File: config.mk
export PLATFORM = asap7
export DESIGN_NAME = ascon_receiver
export DESIGN_NICKNAME = d
export VERILOG_FILES = /design/src/rtl/ascon_receiver.sv
export SDC_FILE = /design/constraint.sdc
export NUM_CORES = 2
export LEC_CHECK = 0
export BUFFER_PORTS_ARGS = -buffer_cell BUFx4_ASAP7_75t_R
export CAP_MARGIN = 25
export CORE_MARGIN = 1.5
export CORE_UTILIZATION = 40
export CORNER = BC
export DETAILED_ROUTE_END_ITERATION = 6
export PLACE_DENSITY = 0.61
export SETUP_SLACK_MARGIN = 10.0
export SYNTH_ARGS = -nofsm -noshare
export SYNTH_HDL_FRONTEND = slang
export SYNTH_SLANG_ARGS = --single-unit
File: constraint.sdc
# times in ps, capacitances in fF
create_clock -name clk -period 530 [get_ports clk]
set_input_delay 106 -clock clk [delete_from_list [all_inputs] [get_ports clk]]
set_output_delay 106 -clock clk [all_outputs]
set_load 1 [all_outputs]
File: src/rtl/ascon_receiver.sv
// ascon_receiver: iterative ASCON-128 AEAD decryption / tag verification.
// One permutation round is executed per clock. The run takes 49 edges
// from the accepting edge to the DONE cycle. The latency is fixed and does
// not depend on the data.
//
// Ports:
//   clk, rst_n         rising-edge clock, asynchronous active-low reset
//   start              run request, sampled only in IDLE
//   busy               high while a run is in progress (INIT..FIN)
//   done               one-cycle pulse; outputs are valid from this cycle on
//   key[127:0]         K = {Khi, Klo}
//   nonce[127:0]       N
//   d0, d1, d2         associated-data blocks, already padded by the caller
//   cyp0, cyp1         ciphertext blocks; cyp1 is final and already padded
//   tag[127:0]         received tag
//   plin0, plin1       recovered plaintext blocks
//   tag_ok             1 when the computed tag equals the tag input
//
// Build option ASCON_RX_TAG_GATE_EN:
//   When this option is defined and the tag mismatches, plin0 and plin1 are
//   forced to 0 in DONE, so unverified plaintext is never released.
module ascon_receiver #(
    parameter logic [63:0] IV        = 64'h80400c0600000000,
    parameter int          PA_ROUNDS = 12,
    parameter int          PB_ROUNDS = 6
) (
    input  logic         clk,
    input  logic         rst_n,
    input  logic         start,
    output logic         busy,
    output logic         done,
    input  logic [127:0] key,
    input  logic [127:0] nonce,
    input  logic [63:0]  d0,
    input  logic [63:0]  d1,
    input  logic [63:0]  d2,
    input  logic [63:0]  cyp0,
    input  logic [63:0]  cyp1,
    input  logic [127:0] tag,
    output logic [63:0]  plin0,
    output logic [63:0]  plin1,
    output logic         tag_ok
);

    typedef enum logic [2:0] {IDLE, INIT, AD, CT, FIN, DONE} state_e;
    // Element [i] holds state word Si.
    typedef logic [4:0][63:0] ascon_state_t;

    localparam logic [3:0] PA_LAST = 4'(PA_ROUNDS - 1);
    localparam logic [3:0] PA_END  = 4'(PA_ROUNDS);
    localparam logic [3:0] PB_LAST = 4'(PB_ROUNDS - 1);
    // The short permutation uses the constants of the last PB_ROUNDS rounds.
    localparam logic [3:0] PB_BASE = 4'(PA_ROUNDS - PB_ROUNDS);

    function automatic logic [63:0] rotr(input logic [63:0] x, input int n);
        return (x >> n) | (x << (64 - n));
    endfunction

    function automatic ascon_state_t ascon_round(input ascon_state_t s_in, input logic [7:0] rc);
        ascon_state_t x;
        ascon_state_t t;
        x    = s_in;
        x[2] = x[2] ^ {56'd0, rc};
        // This is the bitsliced 5-bit S-box (chi with input and output whitening).
        x[0] = x[0] ^ x[4];
        x[4] = x[4] ^ x[3];
        x[2] = x[2] ^ x[1];
        t[0] = ~x[0] & x[1];
        t[1] = ~x[1] & x[2];
        t[2] = ~x[2] & x[3];
        t[3] = ~x[3] & x[4];
        t[4] = ~x[4] & x[0];
        x[0] = x[0] ^ t[1];
        x[1] = x[1] ^ t[2];
        x[2] = x[2] ^ t[3];
        x[3] = x[3] ^ t[4];
        x[4] = x[4] ^ t[0];
        x[1] = x[1] ^ x[0];
        x[0] = x[0] ^ x[4];
        x[3] = x[3] ^ x[2];
        x[2] = ~x[2];
        // Linear diffusion layer.
        x[0] = x[0] ^ rotr(x[0], 19) ^ rotr(x[0], 28);
        x[1] = x[1] ^ rotr(x[1], 61) ^ rotr(x[1], 39);
        x[2] = x[2] ^ rotr(x[2], 1)  ^ rotr(x[2], 6);
        x[3] = x[3] ^ rotr(x[3], 10) ^ rotr(x[3], 17);
        x[4] = x[4] ^ rotr(x[4], 7)  ^ rotr(x[4], 41);
        return x;
    endfunction

    state_e        state_q, state_d;
    logic [3:0]    rnd_q, rnd_d;
    logic [1:0]    blk_q, blk_d;
    ascon_state_t  s_q, s_d;
    logic [127:0]  key_q, key_d, tag_q, tag_d;
    logic [63:0]   d0_q, d0_d, d1_q, d1_d, d2_q, d2_d;
    logic [63:0]   cyp0_q, cyp0_d, cyp1_q, cyp1_d;
    logic [63:0]   plin0_q, plin0_d, plin1_q, plin1_d;
    logic          tag_ok_q, tag_ok_d;

    ascon_state_t  pre;       // state after any pre-round injections
    logic          do_round;
    logic [3:0]    c_idx;
    logic [7:0]    rc;
    logic [63:0]   d_sel;
    logic          tag_match;

    always_comb begin
        // NOTE: every variable gets a default first, so no path can infer a latch.
        state_d  = state_q;
        rnd_d    = rnd_q;
        blk_d    = blk_q;
        s_d      = s_q;
        key_d    = key_q;
        tag_d    = tag_q;
        d0_d     = d0_q;
        d1_d     = d1_q;
        d2_d     = d2_q;
        cyp0_d   = cyp0_q;
        cyp1_d   = cyp1_q;
        plin0_d  = plin0_q;
        plin1_d  = plin1_q;
        tag_ok_d = tag_ok_q;
        pre      = s_q;
        do_round = 1'b0;
        c_idx    = rnd_q;

        case (blk_q)
            2'd0:    d_sel = d0_q;
            2'd1:    d_sel = d1_q;
            default: d_sel = d2_q;
        endcase
        tag_match = ({s_q[3] ^ key_q[127:64], s_q[4] ^ key_q[63:0]} == tag_q);

        case (state_q)
            IDLE: begin
                if (start) begin
                    key_d    = key;
                    tag_d    = tag;
                    d0_d     = d0;
                    d1_d     = d1;
                    d2_d     = d2;
                    cyp0_d   = cyp0;
                    cyp1_d   = cyp1;
                    s_d      = {nonce[63:0], nonce[127:64], key[63:0], key[127:64], IV};
                    plin0_d  = '0;
                    plin1_d  = '0;
                    tag_ok_d = 1'b0;
                    rnd_d    = '0;
                    blk_d    = '0;
                    state_d  = INIT;
                end
            end
            INIT: begin
                do_round = 1'b1;
                if (rnd_q == PA_LAST) begin
                    rnd_d   = '0;
                    blk_d   = '0;
                    state_d = AD;
                end else begin
                    rnd_d = rnd_q + 4'd1;
                end
            end
            AD: begin
                if (rnd_q == 4'd0) begin
                    pre[0] = pre[0] ^ d_sel;
                    // The key that closes initialization is folded into the first AD round.
                    if (blk_q == 2'd0) begin
                        pre[3] = pre[3] ^ key_q[127:64];
                        pre[4] = pre[4] ^ key_q[63:0];
                    end
                end
                do_round = 1'b1;
                c_idx    = PB_BASE + rnd_q;
                if (rnd_q == PB_LAST) begin
                    rnd_d = '0;
                    if (blk_q == 2'd2) state_d = CT;
                    else               blk_d   = blk_q + 2'd1;
                end else begin
                    rnd_d = rnd_q + 4'd1;
                end
            end
            CT: begin
                if (rnd_q == 4'd0) begin
                    pre[4]  = pre[4] ^ 64'd1;      // domain separation AD -> data
                    plin0_d = pre[0] ^ cyp0_q;
                    pre[0]  = cyp0_q;
                end
                do_round = 1'b1;
                c_idx    = PB_BASE + rnd_q;
                if (rnd_q == PB_LAST) begin
                    rnd_d   = '0;
                    state_d = FIN;
                end else begin
                    rnd_d = rnd_q + 4'd1;
                end
            end
            FIN: begin
                if (rnd_q == PA_END) begin
                    // All rounds are done. One extra edge registers the verdict.
                    tag_ok_d = tag_match;
`ifdef ASCON_RX_TAG_GATE_EN
                    if (!tag_match) begin
                        plin0_d = '0;
                        plin1_d = '0;
                    end
`endif
                    state_d = DONE;
                end else begin
                    if (rnd_q == 4'd0) begin
                        plin1_d = pre[0] ^ cyp1_q;
                        pre[0]  = cyp1_q;
                        pre[1]  = pre[1] ^ key_q[127:64];
                        pre[2]  = pre[2] ^ key_q[63:0];
                    end
                    do_round = 1'b1;
                    rnd_d    = rnd_q + 4'd1;
                end
            end
            DONE: state_d = IDLE;
            default: state_d = IDLE;
        endcase

        rc = 8'hF0 - ({4'd0, c_idx} * 8'h0F);
        if (do_round) s_d = ascon_round(pre, rc);
    end

    // NOTE: sequential state is updated only with non-blocking assignments.
    always_ff @(posedge clk or negedge rst_n) begin
        if (!rst_n) begin
            state_q  <= IDLE;
            rnd_q    <= '0;
            blk_q    <= '0;
            s_q      <= '0;
            key_q    <= '0;
            tag_q    <= '0;
            d0_q     <= '0;
            d1_q     <= '0;
            d2_q     <= '0;
            cyp0_q   <= '0;
            cyp1_q   <= '0;
            plin0_q  <= '0;
            plin1_q  <= '0;
            tag_ok_q <= 1'b0;
        end else begin
            state_q  <= state_d;
            rnd_q    <= rnd_d;
            blk_q    <= blk_d;
            s_q      <= s_d;
            key_q    <= key_d;
            tag_q    <= tag_d;
            d0_q     <= d0_d;
            d1_q     <= d1_d;
            d2_q     <= d2_d;
            cyp0_q   <= cyp0_d;
            cyp1_q   <= cyp1_d;
            plin0_q  <= plin0_d;
            plin1_q  <= plin1_d;
            tag_ok_q <= tag_ok_d;
        end
    end

    assign busy   = (state_q != IDLE) && (state_q != DONE);
    assign done   = (state_q == DONE);
    assign plin0  = plin0_q;
    assign plin1  = plin1_q;
    assign tag_ok = tag_ok_q;

endmodule

==> impl_metrics.tcl <==
set metrics [dict create \
    status "completed" \
    antennaDiodeCount 0 \
    synth_cell_types 52 \
    syn_area_sq_um 1120 \
    syn2layout_area_growth_pct 14.5 \
    maxCapViolations 0 \
    ant_nets 0 \
    crit_arrival_ps 563 \
    grtUsageTotal_pct 16.7 \
    fin_ws_ps 32.9 \
    htreeDepth 2 \
    drc 0 \
    fin_util_pct 46.0 \
    hold_slack_ps 31.5 \
    multiInputGateArea_sq_um 678 \
    cp_slowest_cell "DFFASRHQNx1" \
    clockBufferDepth 3 \
    fin_tns_setup_ps 0 \
    period_needed_ps 497 \
    die_area_sq_um 3130 \
    seq_area_sq_um 392 \
    period_share_pct 93.8 \
    fillers 13800 \
    peakVddDrop_mv 4.14 \
    ys_seq_area_share_pct 35.0 \
    grt_max_degree 119 \
    tightest_slew_ps 291 \
    vias_per_cell 8.99 \
    instances_no_fill 9733 \
    clock_sinks 1034 \
    yosys_warnings 1 \
    power.density_nw_per_um2 4270 \
    finalMaxSlewViolations 0 \
    hold_buffers 0 \
    syn-mean-instance-area_sq_um 0.150 \
    grt_pass1_vias 70400 \
    design_area_sq_um 1280 \
    ys_ff_latch 1034 \
    placed_cell_area_sq_um 1250 \
    netlist_instances 7477 \
    vias 87500 \
    hold_class "in2async" \
    placedCellCount 9626 \
    crit_chain "AND4x2, BUFx3, NAND2x2, BUFx6f, OR3x1, XOR2x2, XOR2x2, NOR2x1, XNOR2x1, XNOR2x2, XNOR2x1, AO21x1" \
    timing_hold_violations_final 0 \
    drt_iter0_drc 2690 \
    path_depth 12 \
    max-slew-margin-rel_pct 9.10 \
    numPortBuffers 837 \
    ctsResizeCount 0 \
    fp.dieW_um 55.9 \
    firstDrtPassIters 5 \
    final_net_count 9805 \
    worstSetupPathType "reg2reg" \
    yosys_most_used_dff "DFFASRHQNx1" \
    crit_path_end_kind "flip-flop" \
    pre_cts_ws_ps 72.2 \
    wl_per_cell_um 4.70 \
    cts_tree "done" \
    final_cell_mix "DFFASRHQNx1, TIEHIx1, XNOR2x2" \
    worstSkewPairLatency_ps 90 \
    clockRootBuffer "BUFx16f" \
    io_pins 838 \
    rsz0062_at_grt "false" \
    hpwl_mm 37.1 \
    skew_ps 16.7 \
    worst-path-max-fanout 62 \
    start_kind "flip-flop" \
    path_clk_slew_ps 15 \
    post_cts.repair.setup_buffers 0 \
    clock.fmax_ghz 2.01 \
    die_h_um 55.9 \
    grt_pass1_wl_mm 59.3 \
    slowest_delay_ps 68 \
    critical_path.top_delay_family "XOR/XNOR gates" \
    start_util_pct 40.2 \
    routed_wl_mm 45.7 \
    drive_above_1_share_pct 38.6 \
    p_leak_nw 879 \
    ys_async_sr_fraction_pct 100 \
    rows 195 \
    finalSetupViolCount 0 \
    gr-total-overflow 0 \
    cts_made_buffers 57 \
    reg2reg_depth 12 \
    crit_buf_inv 2 \
    p_total_mw 5.48 \
    core-area_sq_um 2780 \
    critPathRequiredTime_ps 596 \
    routabilityCongestion 0.753 \
]
-- routing by layer --
| metal | routed length, um | GRT usage [%] |
|---|---|---|
| M6 | 65 | 0.111 |
| M5 | 1870 | 3.94 |
| M3 | 21400 | 32.9 |
| M2 | 14500 | 36.6 |
| M4 | 7870 | 8.56 |
| M7 | 0 | 0 |
-- worst reg2reg max path, delay by kind of cell, from the launching register on --
kind / cells / stage delay, ps
and+or+nand+nor: 4 / 184
xor gates and xnor gates: 5 / 156
DFF: 1 / 68
buffers and inverters: 2 / 59
AOI/OAI and AO/OA: 1 / 15
-- final timing paths --
kind / from / endpoint / slack (ps)
min: rst_n / tag_q[60]$_DFFE_PN0P_ / 31
max: rnd_q[0]$_DFFE_PN0P_ / s_q[194]$_DFFE_PN0P_ / 33
max in group asynchronous: rst_n / plin1[2]$_DFFE_PN0P_ / 293
min in group clk: d0[50] / d0_q[50]$_DFFE_PN0P_ / 32
min reg2reg: key_q[60]$_DFFE_PN0P_ / key_q[60]$_DFFE_PN0P_ / 43
max reg2reg: rnd_q[0]$_DFFE_PN0P_ / s_q[194]$_DFFE_PN0P_ / 33
-- cell families (layout without fill, tap and decap cells) --
family | count (synthesis) | after routing | share of synthesized area (%)
compound gates | 1795 | 1795 | 18.2
xor+xnor | 1788 | 1788 | 25.9
fa+ha+maj | 2 | 2 | 0.0234
buf+inv | 802 | 1438 | 4.45
flops | 1034 | 1034 | 35.0
other cells | 1 | 1034 | 0.00391
simple gates | 2055 | 2055 | 16.4
-- flip-flops by register name (all words and copies together), names as in the netlist, 4 cells and up --
signal  count
key_q     128
tag_q     128
cyp1_q     64
cyp0_q     64
plin1      64
plin0      64
s_q       320
rnd_q       4
d2_q       64
d0_q       64
d1_q       64
-- synth_stat cells (10+ instances only) --
cell | n | area share (%)
INVx1 | 348 | 1.4
AO21x1 | 822 | 6.4
OA211x2 | 201 | 2.1
OR5x1 | 12 | 0.13
OR3x1 | 145 | 1.1
XNOR2x1 | 216 | 3.4
BUFx2 | 411 | 2.7
AO31x2 | 10 | 0.21
OR2x2 | 83 | 0.65
AND4x1 | 76 | 0.69
NOR3x1 | 11 | 0.16
DFFASRHQNx1 | 1034 | 35
BUFx3 | 27 | 0.21
AND3x1 | 224 | 1.8
AO222x2 | 25 | 0.39
NAND2x1 | 382 | 3.0
AO22x1 | 34 | 0.40
AND2x2 | 317 | 2.5
AO221x1 | 98 | 1.3
AOI21x1 | 147 | 1.5
AO211x2 | 45 | 0.94
AOI221x1 | 32 | 0.58
OAI21x1 | 102 | 1.1
XNOR2x2 | 1010 | 14
OA221x2 | 12 | 0.25
OA21x2 | 134 | 1.2
OA222x2 | 15 | 0.23
NOR2x1 | 722 | 5.6
OAI22x1 | 95 | 1.2
BUFx6f | 12 | 0.16
XOR2x2 | 555 | 8.0
OR4x1 | 68 | 0.62
-- final cells by class --
class                           instances  area share, %
Multi-Input combinational cell       5640           52.9
Sequential cell                      1034           30.6
Timing Repair Buffer                  981           7.92
Tie cell                             1034           3.53
Clock buffer                           78           2.19
Tap cell                              587           1.34
Inverter                              350           1.20
Clock inverter                         29          0.324
-- power by group --
part / switching (mW) / internal (mW) / leakage [nW]
Clock: 1.21 / 1.63 / 31.1
Sequential: 0 / 2.28 / 127
Combinational: 0.198 / 0.166 / 721
Total: 1.40 / 4.07 / 879
(Power assumes the default switching activity.)
